--- src/rtl/sampler_pkg.sv ---
// Shared constants, sample record and width/reciprocal helpers for the
// raster-scan pixel sampler.
package sampler_pkg;

    localparam logic [15:0] PRNG_SEED_X = 16'h1ACE;
    localparam logic [15:0] PRNG_SEED_Y = 16'hC0DE;

    // Fields are sized for the largest supported frame; users slice to width.
    typedef struct packed {
        logic [15:0] x;
        logic [15:0] y;
        logic [7:0]  idx;
        logic        last_sample;
        logic        last_frame;
    } sample_t;

    function automatic int clog2_min1(input int n);
        return (n < 2) ? 1 : $clog2(n);
    endfunction

    // round(2^frac / res)
    function automatic int recip(input int res, input int frac);
        return ((1 << frac) + res / 2) / res;
    endfunction

endpackage

--- src/rtl/pixel_jitter_prng.sv ---
// 16-bit xorshift generator; rand_num is the next state, taken when enabled.
module pixel_jitter_prng #(
    parameter logic [15:0] SEED = 16'h1ACE
) (
    input  logic        clk,
    input  logic        rst_n,
    input  logic        enable,
    output logic [15:0] rand_num
);

    logic [15:0] state_q;
    logic [15:0] t1, t2;

    always_comb begin
        t1       = state_q ^ (state_q << 7);
        t2       = t1 ^ (t1 >> 9);
        rand_num = t2 ^ (t2 << 8);
    end

    always_ff @(posedge clk or negedge rst_n) begin
        if (!rst_n) begin
            state_q <= SEED;
        end else if (enable) begin
            state_q <= rand_num;
        end
    end

endmodule

--- src/rtl/pixel_sample_gen.sv ---
// Raster-scan sub-pixel sample generator: two-stage pipeline (counters and
// fixed-point positions, then normalised coordinates) behind a valid/ready port.
module pixel_sample_gen
    import sampler_pkg::*;
#(
    parameter int H_RES     = 800,
    parameter int V_RES     = 600,
    parameter int SPP       = 4,
    parameter int FRAC      = 16,
    parameter int JITTER_EN = 1,
    localparam int XW = clog2_min1(H_RES),
    localparam int YW = clog2_min1(V_RES),
    localparam int SW = clog2_min1(SPP)
) (
    input  logic          clk,
    input  logic          rst_n,
    input  logic          start,
    input  logic          abort,
    output logic          busy,
    output logic          out_valid,
    input  logic          out_ready,
    output logic [XW-1:0] pixel_x,
    output logic [YW-1:0] pixel_y,
    output logic [SW-1:0] sample_idx,
    output logic          last_sample,
    output logic          last_frame,
    output logic [FRAC:0] norm_x,
    output logic [FRAC:0] norm_y
);

    localparam logic [1:0] IDLE  = 2'd0;
    localparam logic [1:0] RUN   = 2'd1;
    localparam logic [1:0] DRAIN = 2'd2;

    localparam logic [XW-1:0]   X_MAX   = XW'(H_RES - 1);
    localparam logic [YW-1:0]   Y_MAX   = YW'(V_RES - 1);
    localparam logic [SW-1:0]   I_MAX   = SW'(SPP - 1);
    localparam logic [FRAC-1:0] RECIP_X = FRAC'(recip(H_RES, FRAC));
    localparam logic [FRAC-1:0] RECIP_Y = FRAC'(recip(V_RES, FRAC));
    localparam logic [FRAC-1:0] CENTRE  = {1'b1, {(FRAC-1){1'b0}}};

    logic [1:0]          state_q, state_d;
    logic [XW-1:0]       cnt_x_q, cnt_x_d;
    logic [YW-1:0]       cnt_y_q, cnt_y_d;
    logic [SW-1:0]       cnt_i_q, cnt_i_d;
    logic                s1_valid_q, s1_valid_d, s2_valid_q, s2_valid_d;
    sample_t             s1_q, s1_d, s2_q;
    logic [XW+FRAC-1:0]  s1_posx_q, s1_posx_d;
    logic [YW+FRAC-1:0]  s1_posy_q, s1_posy_d;
    logic [FRAC:0]       norm_x_q, norm_x_d, norm_y_q, norm_y_d;
    logic [XW+2*FRAC-1:0] prod_x;
    logic [YW+2*FRAC-1:0] prod_y;
    logic [15:0]         rand_x, rand_y;
    logic [FRAC-1:0]     off_x, off_y;
    logic                stall, issue, last_i, last_x, last_y;
    logic                unused_bits;

    assign stall  = s2_valid_q & ~out_ready;
    assign issue  = (state_q == RUN) & ~stall;
    assign last_i = (cnt_i_q == I_MAX);
    assign last_x = (cnt_x_q == X_MAX);
    assign last_y = (cnt_y_q == Y_MAX);

    pixel_jitter_prng #(.SEED(PRNG_SEED_X)) u_prng_x (
        .clk(clk), .rst_n(rst_n), .enable(issue), .rand_num(rand_x)
    );
    pixel_jitter_prng #(.SEED(PRNG_SEED_Y)) u_prng_y (
        .clk(clk), .rst_n(rst_n), .enable(issue), .rand_num(rand_y)
    );

    assign off_x = (JITTER_EN != 0) ? rand_x[15 -: FRAC] : CENTRE;
    assign off_y = (JITTER_EN != 0) ? rand_y[15 -: FRAC] : CENTRE;

    // Full-width product; anything at or above 2^FRAC after the shift saturates.
    always_comb begin
        prod_x   = {{FRAC{1'b0}}, s1_posx_q} * {{(XW+FRAC){1'b0}}, RECIP_X};
        prod_y   = {{FRAC{1'b0}}, s1_posy_q} * {{(YW+FRAC){1'b0}}, RECIP_Y};
        norm_x_d = (|prod_x[XW+2*FRAC-1:2*FRAC]) ? {1'b0, {FRAC{1'b1}}}
                                                 : {1'b0, prod_x[2*FRAC-1:FRAC]};
        norm_y_d = (|prod_y[YW+2*FRAC-1:2*FRAC]) ? {1'b0, {FRAC{1'b1}}}
                                                 : {1'b0, prod_y[2*FRAC-1:FRAC]};
    end

    always_comb begin
        state_d    = state_q;
        cnt_x_d    = cnt_x_q;
        cnt_y_d    = cnt_y_q;
        cnt_i_d    = cnt_i_q;
        s1_valid_d = s1_valid_q;
        s2_valid_d = s2_valid_q;
        s1_d       = s1_q;
        s1_posx_d  = s1_posx_q;
        s1_posy_d  = s1_posy_q;

        if (!stall) begin
            s2_valid_d = s1_valid_q;
            s1_valid_d = issue;
        end

        if (issue) begin
            s1_d.x           = 16'(cnt_x_q);
            s1_d.y           = 16'(cnt_y_q);
            s1_d.idx         = 8'(cnt_i_q);
            s1_d.last_sample = last_i;
            s1_d.last_frame  = last_i & last_x & last_y;
            s1_posx_d        = {cnt_x_q, off_x};
            s1_posy_d        = {cnt_y_q, off_y};
            if (last_i) begin
                cnt_i_d = '0;
                if (last_x) begin
                    cnt_x_d = '0;
                    cnt_y_d = last_y ? '0 : cnt_y_q + 1'b1;
                end else begin
                    cnt_x_d = cnt_x_q + 1'b1;
                end
            end else begin
                cnt_i_d = cnt_i_q + 1'b1;
            end
        end

        case (state_q)
            IDLE:    if (start) state_d = RUN;
            RUN:     if (issue & last_i & last_x & last_y) state_d = DRAIN;
            DRAIN:   if (s2_valid_q & out_ready & s2_q.last_frame) state_d = IDLE;
            default: state_d = IDLE;
        endcase

        if (abort) begin
            state_d    = IDLE;
            s1_valid_d = 1'b0;
            s2_valid_d = 1'b0;
            cnt_x_d    = '0;
            cnt_y_d    = '0;
            cnt_i_d    = '0;
        end
    end

    always_ff @(posedge clk or negedge rst_n) begin
        if (!rst_n) begin
            state_q    <= IDLE;
            cnt_x_q    <= '0;
            cnt_y_q    <= '0;
            cnt_i_q    <= '0;
            s1_valid_q <= 1'b0;
            s2_valid_q <= 1'b0;
            s1_q       <= '0;
            s2_q       <= '0;
            s1_posx_q  <= '0;
            s1_posy_q  <= '0;
            norm_x_q   <= '0;
            norm_y_q   <= '0;
        end else begin
            state_q    <= state_d;
            cnt_x_q    <= cnt_x_d;
            cnt_y_q    <= cnt_y_d;
            cnt_i_q    <= cnt_i_d;
            s1_valid_q <= s1_valid_d;
            s2_valid_q <= s2_valid_d;
            s1_q       <= s1_d;
            s1_posx_q  <= s1_posx_d;
            s1_posy_q  <= s1_posy_d;
            if (!stall) begin
                s2_q     <= s1_q;
                norm_x_q <= norm_x_d;
                norm_y_q <= norm_y_d;
            end
        end
    end

    assign busy        = (state_q != IDLE);
    assign out_valid   = s2_valid_q;
    assign pixel_x     = s2_q.x[XW-1:0];
    assign pixel_y     = s2_q.y[YW-1:0];
    assign sample_idx  = s2_q.idx[SW-1:0];
    assign last_sample = s2_q.last_sample;
    assign last_frame  = s2_q.last_frame;
    assign norm_x      = norm_x_q;
    assign norm_y      = norm_y_q;
    assign unused_bits = ^{rand_x, rand_y, s2_q};

endmodule

--- config.mk ---
export PLATFORM = ihp-sg13g2
export DESIGN_NAME = pixel_sample_gen
export DESIGN_NICKNAME = d
export VERILOG_FILES = /design/src/rtl/sampler_pkg.sv /design/src/rtl/pixel_jitter_prng.sv /design/src/rtl/pixel_sample_gen.sv
export SDC_FILE = /design/constraint.sdc
export NUM_CORES = 1
export LEC_CHECK = 0
export ABC_AREA = 1
export BUFFER_PORTS_ARGS = -buffer_cell sg13g2_buf_2
export CAP_MARGIN = 30
export CELL_PAD_IN_SITES_DETAIL_PLACEMENT = 0
export CELL_PAD_IN_SITES_GLOBAL_PLACEMENT = 2
export CORE_MARGIN = 20
export CORE_UTILIZATION = 41
export CTS_BUF_LIST = sg13g2_buf_8
export CTS_CLUSTER_SIZE = 8
export DETAILED_ROUTE_END_ITERATION = 16
export GPL_TIMING_DRIVEN = 1
export PLACE_DENSITY_LB_ADDON = 0.1
export SLEW_MARGIN = 20
export SYNTH_ARGS = -nofsm -noshare
export SYNTH_HDL_FRONTEND = slang
export SYNTH_HIERARCHICAL = 1
export SYNTH_SLANG_ARGS = --single-unit
export TNS_END_PERCENT = 5
--- constraint.sdc ---
create_clock -name clk -period 3.1 [get_ports clk]
set_input_delay 0.31 -clock clk [delete_from_list [all_inputs] [get_ports clk]]
set_output_delay 0.31 -clock clk [all_outputs]
set_load 0.05 [all_outputs]
==> summary.txt, run 1 <==
Outcome
  – Outcome: finished, violations left
  – Failing checks: max-fanout violations

Route
  – WL Metal3: 18700 um
  – Number of remaining DRC errors: 0
  – Via count: 11200
  – Routed wire per std cell: 20.9 um
  – Via density: 5.53
  – WL Metal2: 23100 um
  – DR iter-0 viols: 308
  – Post-route ant nets: 0
  – DRT Wirelength: 42100 um
  – Max Used Layer: Metal5
  – WL Metal4: 266 um
  – DR pass1 iterations: 4

Setup path
  – CP max stage delay: 0.23 ns
  – CP Max Fanout: 7
  – Required time of the critical path: 3.28 ns
  – Crit path DAT: 3.05 ns
  – Cell mode on critical path: nand2_2
  – Crit path kind: reg -> reg
  – Startpoint Class: register
  – Critical-path top delay cell: dfrbpq_2
  – CP Capture Type: register

STA
  – Final period util: 92.6%
  – Worst-case clock skew: around 0.0075 ns
  – Max Slew Vio Count: 0
  – Final hold viol count: 0
  – RSZ-0062 raised after global routing: true
  – Setup Viol. Count Final: 0
  – FMAX: 348 MHz
  – Worst-Margin Slew: 0.308 ns
  – Final min period: 2.87 ns
  – Max-fanout violation count: 1
  – Max_slew headroom: 87.7%
  – Final setup TNS: 0 ns

Floorplan
  – Core ar.: 57300 um2
  – Die Wd: approximately 280 um
  – N_taps: 0
  – Num ports: 65
  – Rows: 63
  – Die H: around 280 um
  – Initial Util: 41.6%
  – Die footprint: around 79000 um2

GRT
  – First-pass GRT wire length: about 68000 um
  – Largest net degree at the start of global routing: 17
  – Vias in the first global route: 11500
  – Total GRT Usage: 6.99%
  – Gr ovfl total: 0
  – Initial antenna violation count: 0

Logic synthesis
  – Yosys warns: 5
  – Yosys reg bits: 170
  – Mapped cell area: 23800 um2
  – Most numerous cell in the Yosys netlist: nand2_1
  – Synth top area cells: dfrbpq_1 (35%), nand2_1 (11%), xnor2_1 (9.8%), nor2_1 (5.2%), a21oi_1 (5.0%)
  – Mapped Avg Cell Area: around 13 um2
  – Synth cell count leaders: nand2_1 (356), inv_1 (197), dfrbpq_1 (170)
  – Largest area contributor in the netlist: dfrbpq_1
  – Gate Count Post-Synth: 1840
  – Yosys cell types: 34
  – Yosys top cell area share: 35.0%
  – Primary FF master, synth: dfrbpq_1
  – Register area share after synthesis: 35.0%

Placement
  – RD Place Congestion: 0.483
  – Inst Count DP: approximately 1900
  – I/O Buffers: between 60 and 70
  – DP Wirelength: 33900 um
  – Placed instance area: 24100 um2

Finish
  – Layout cell share with drive strength beyond 1: 12.5%
  – Post-route insts no fill: 2016
  – Antenna Cells: 0
  – Fin nets: 2013
  – Design Area, Final: 25900 um2
  – Layout area overhead: 8.86%

CTS
  – Latest clock arrival within the worst-skew pair: 0.31 ns
  – CTS tree: done
  – Number of clock sinks: 170
  – CTS max path bufs: 3
  – Post-CTS Hold Fix Bufs: 0
  – CTS buffer count: just under 50
  – Root Buffer: buf_8
  – H-tree depth: 5
  – Clk slew on worst S/H paths: 0.03 ns

Flow run
  – Max_cap viols: 0

Hold path
  – Hold Path Class: in -> async
-- repair_timing --
action / 4_1_cts / 5_1_grt
setup endpoints to repair: 4 / 32
gates resized for setup: 0 / 60
setup buffers: 2 / 51
pin swaps: 0 / 45
-- layout by cell type, fill, tap and decap left out, types with 16 or more instances in the layout --
| cell | instances |
|---|---|
| nand2_2 | 77 |
| nand3_1 | 88 |
| xor2_1 | 75 |
| dfrbpq_1 | 155 |
| mux2_1 | 27 |
| nand2b_1 | 41 |
| buf_2 | 68 |
| nand2_1 | 335 |
| nor2_1 | 166 |
| a21oi_1 | 120 |
| xnor2_1 | 160 |
| o21ai_1 | 89 |
| inv_1 | 204 |
| buf_1 | 125 |
| a21o_1 | 16 |
| nor3_1 | 17 |
| buf_8 | 51 |
| and2_1 | 32 |
| nor2b_1 | 54 |
| a22oi_1 | 33 |
-- per-stage QoR --
stage                     hold slack, ns  utilization [%]  setup WS (ns)
after CTS                          0.228             44.2         0.0281
final                              0.253             45.2          0.228
after global placement             0.279             42.1         0.0255
after floorplan                    0.268                -          0.456
after detailed placement           0.279             42.1         0.0131
after global routing               0.223             45.2        -0.0564
-- metal layers --
layer	global-route usage [%]	up-vias
Metal5	0	-
Metal4	0	3
Metal3	11.8	51
Metal2	16.7	4835
Metal1	-	6267
-- flip-flops by register name, indices dropped and copies added (netlist names), 16 cells and up --
name and flops:
u_prng_y/state_q 16, s1_posy_q 26, norm_x 16, s1_posx_q 26, u_prng_x/state_q 16, norm_y 16
-- path summary, 6_finish.rpt --
check / start / end / slack, ns / depth (start not counted)
min: rst_n / norm_x[0]$_DFFE_PN0N_ / 0.25 / 1
max in group asynchronous: rst_n / u_prng_y/state_q[3]$_DFFE_PN1P_ / 2.02 / 4
max reg2reg: s1_posy_q[6]$_DFFE_PN0P_ / norm_y[14]$_DFFE_PN0N_ / 0.23 / 31
min in group clk: pixel_y[6]$_DFFE_PN0N_ / pixel_y[6]$_DFFE_PN0N_ / 0.29 / 2
min reg2reg: pixel_y[6]$_DFFE_PN0N_ / pixel_y[6]$_DFFE_PN0N_ / 0.29 / 2
max: s1_posy_q[6]$_DFFE_PN0P_ / norm_y[14]$_DFFE_PN0N_ / 0.23 / 31
-- cell families (layout without fill, tap and decap cells) --
group	Yosys count	after routing	synth area share, %
simple gates	839	839	28.6
buf+inv	289	464	8.58
compound gates	278	278	11.3
xor+xnor	235	235	14.3
flops	170	170	35.0
mux	28	28	2.14
other cells	1	2	0.0305
-- final cells by class --
| type | count | area [um2] |
|---|---|---|
| Clock buffer | 49 | 1160 |
| Clock inverter | 10 | 54.4 |
| Timing Repair Buffer | 196 | 1590 |
| Tie cell | 2 | 14.5 |
| Inverter | 209 | 1170 |
| Multi-Input combinational cell | 1380 | 13600 |
| Fill cell | 3639 | 31400 |
| Sequential cell | 170 | 8360 |
-- worst max-delay path, delay by kind of cell, from the launching register on --
| kind | cells | cell delay (ns) |
|---|---|---|
| AOI/OAI and AO/OA | 4 | 0.44 |
| and+or+nand+nor | 19 | 0.98 |
| DFF | 1 | 0.23 |
| xor gates and xnor gates | 6 | 0.91 |
| buffers and inverters | 2 | 0.20 |
Power of run 1 is left out: the tool's default activity adds up to more than one toggle a clock period on the data nets, which glitch-free logic cannot reach.
==> run 2, diff against run 1 <==
--- a/config.mk
+++ b/config.mk
@@ -17,6 +17,7 @@
 export DETAILED_ROUTE_END_ITERATION = 16
 export GPL_TIMING_DRIVEN = 1
 export PLACE_DENSITY_LB_ADDON = 0.1
+export SETUP_SLACK_MARGIN = 0.4
 export SLEW_MARGIN = 20
 export SYNTH_ARGS = -nofsm -noshare
 export SYNTH_HDL_FRONTEND = slang
==> run 2 against run 1 <==
Net effect: sequential share of layout area grew 0.077 points; flip-flop and latch count did not move; cell area shrank 0.22%; global-route usage grew 0.072 points; non-clock buffer count fell by 4; via count about the same; utilization is 0.098 points lower; clock-buffer cell count stayed put; the flow still finishes with violations (max-fanout violations).
==> summary.txt, run 2 (same netlist as run 1, synthesis figures left out) <==
Placement
  – RD Place Congestion: 0.483
  – I/O Buffers: 62
  – Inst Count DP: 1904
  – Pre-CTS setup slack: 0.0131 ns
  – DP Wirelength: ~34000 um

Hold path
  – Hold Path Class: in -> async

Floorplan
  – N_taps: 0
  – Rows: 63
  – Initial Util: around two fifths
  – Die Wd: between 200 and 300 um
  – Die H: 281 um
  – Num ports: 65
  – Die footprint: 78900 um2
  – Core ar.: 57300 um2

STA
  – RSZ-0062 raised after global routing: true
  – FMAX: around 340 MHz
  – Final hold viol count: 0
  – Max_slew headroom: 87.7%
  – Final period util: 94.1%
  – Setup ws final: 0.183 ns
  – Final min period: 2.92 ns
  – Worst-Margin Slew: 0.308 ns
  – Final setup TNS: 0 ns
  – Max-fanout violation count: 1
  – Worst-case clock skew: 0.00748 ns
  – Setup Viol. Count Final: 0
  – Max Slew Vio Count: 0

CTS
  – Number of clock sinks: 170
  – Latest clock arrival within the worst-skew pair: approximately 0.3 ns
  – Clk slew on worst S/H paths: 0.03 ns
  – CTS buffer count: between 40 and 50
  – Post-CTS Hold Fix Bufs: 0
  – H-tree depth: 5
  – CTS max path bufs: 3
  – Root Buffer: buf_8
  – CTS tree: done

Route
  – Via density: between 5 and 6
  – WL Metal4: 508 um
  – Max Used Layer: Metal4
  – DRT Wirelength: 42200 um
  – DR iter-0 viols: 327
  – Routed wire per std cell: 21.0 um
  – Number of remaining DRC errors: 0
  – WL Metal2: 23000 um
  – Via count: approximately 11000
  – DR pass1 iterations: 4
  – WL Metal3: 18700 um
  – Post-route ant nets: 0

Finish
  – Antenna Cells: 0
  – FF+latch area: approximately 8400 um2
  – Fin nets: 2009
  – Regs by FF count: s1_posx_q (26), s1_posy_q (26)
  – Post-layout util: 45.1%
  – Fill cells: 3642
  – Most frequent cells in the layout: nand2_1 (339), inv_1 (203), nor2_1 (168), xnor2_1 (160), dfrbpq_1 (154)
  – Commonest non-fill, non-tap cell in the layout: nand2_1
  – Area of the multi-input gates: 13500 um2
  – Layout cell share with drive strength beyond 1: 12.5%
  – Post-route insts no fill: ~2000
  – Layout area overhead: 8.62%

Setup path
  – CP Max Fanout: 6
  – Crit path DAT: 3.09 ns
  – Cell mode on critical path: buf_2
  – CP max stage delay: 0.22 ns
  – Critical R2R Capture: norm_x[6]$_DFFE_PN0N_
  – Reg2reg start: s1_posx_q[3]$_DFFE_PN0P_
  – Crit path kind: reg -> reg
  – Slack of the worst reg-to-reg path: 0.18 ns
  – Required time of the critical path: 3.27 ns
  – CP Capture Type: register
  – Critical-path top delay cell: dfrbpq_2
  – Startpoint Class: register
  – Worst r2r path cells: 32

Outcome
  – Failing checks: max-fanout violations
  – Outcome: finished, violations left

GRT
  – First-pass GRT wire length: a little under 70000 um
  – Vias in the first global route: 11600
  – Initial antenna violation count: 0
  – Gr ovfl total: 0
  – Total GRT Usage: 7.06%
  – Largest net degree at the start of global routing: 17

Flow run
  – Max_cap viols: 0
run 2: changes by cell type in the layout (fill, tap and decap cells not counted), moves of 2 or more:
cell	previous run	this run
a21oi_2	14	11
nand2_2	77	73
nand2_1	335	339
nor2_1	166	168
a21oi_1	120	123
nor2_2	5	3
buf_1	125	115
buf_2	68	75
run 2: area by class of cell:
class | instances | share of cell area (%)
Multi-Input combinational cell | 1380 | 52.3
Clock buffer | 49 | 4.47
Sequential cell | 170 | 32.3
Tie cell | 2 | 0.0562
Timing Repair Buffer | 192 | 6.04
Inverter | 209 | 4.56
Clock inverter | 10 | 0.211
run 2: critical path, delay by kind of cell, from the launching register on:
family,cells,cell delay [ns]
buffers and inverters,12,0.86
AOI/OAI and AO/OA,8,0.72
and+or+nand+nor,9,0.68
xor gates and xnor gates,3,0.31
DFF,1,0.22
run 2: stage by stage:
step	area [um2]	hold slack [ns]
finish	25800	0.256
global route	25800	0.223
CTS	25700	0.228
detailed placement	24100	0.279
global placement	24100	0.279
floorplan	23800	0.268
run 2: worst max path at each step:
stage | from | end | slack [ns]
floorplan | s1_posy_q[6]$_DFFE_PN0P_ | norm_y[10]$_DFFE_PN0N_ | 0.46
finish | s1_posx_q[3]$_DFFE_PN0P_ | norm_x[6]$_DFFE_PN0N_ | 0.18
detailed placement | s1_posy_q[4]$_DFFE_PN0P_ | norm_y[1]$_DFFE_PN0N_ | 0.01
CTS | s1_posx_q[2]$_DFFE_PN0P_ | norm_x[10]$_DFFE_PN0N_ | 0.26
global route | s1_posx_q[3]$_DFFE_PN0P_ | norm_x[6]$_DFFE_PN0N_ | -0.10
global placement | s1_posy_q[4]$_DFFE_PN0P_ | norm_y[0]$_DFFE_PN0N_ | 0.03
run 2: timing repair:
action / in CTS / in global routing
setup buffers: 33 / 16
pin swaps: 19 / 25
setup endpoints to repair: 32 / 32
resized for setup: 35 / 26
run 2: metal layers:
layer	GRT usage, %	vias to the layer above
Metal3	11.8	72
Metal4	0	0
Metal1	-	6255
Metal2	16.9	4838
Metal5	0	-
Power of run 2 is left out for the same reason.
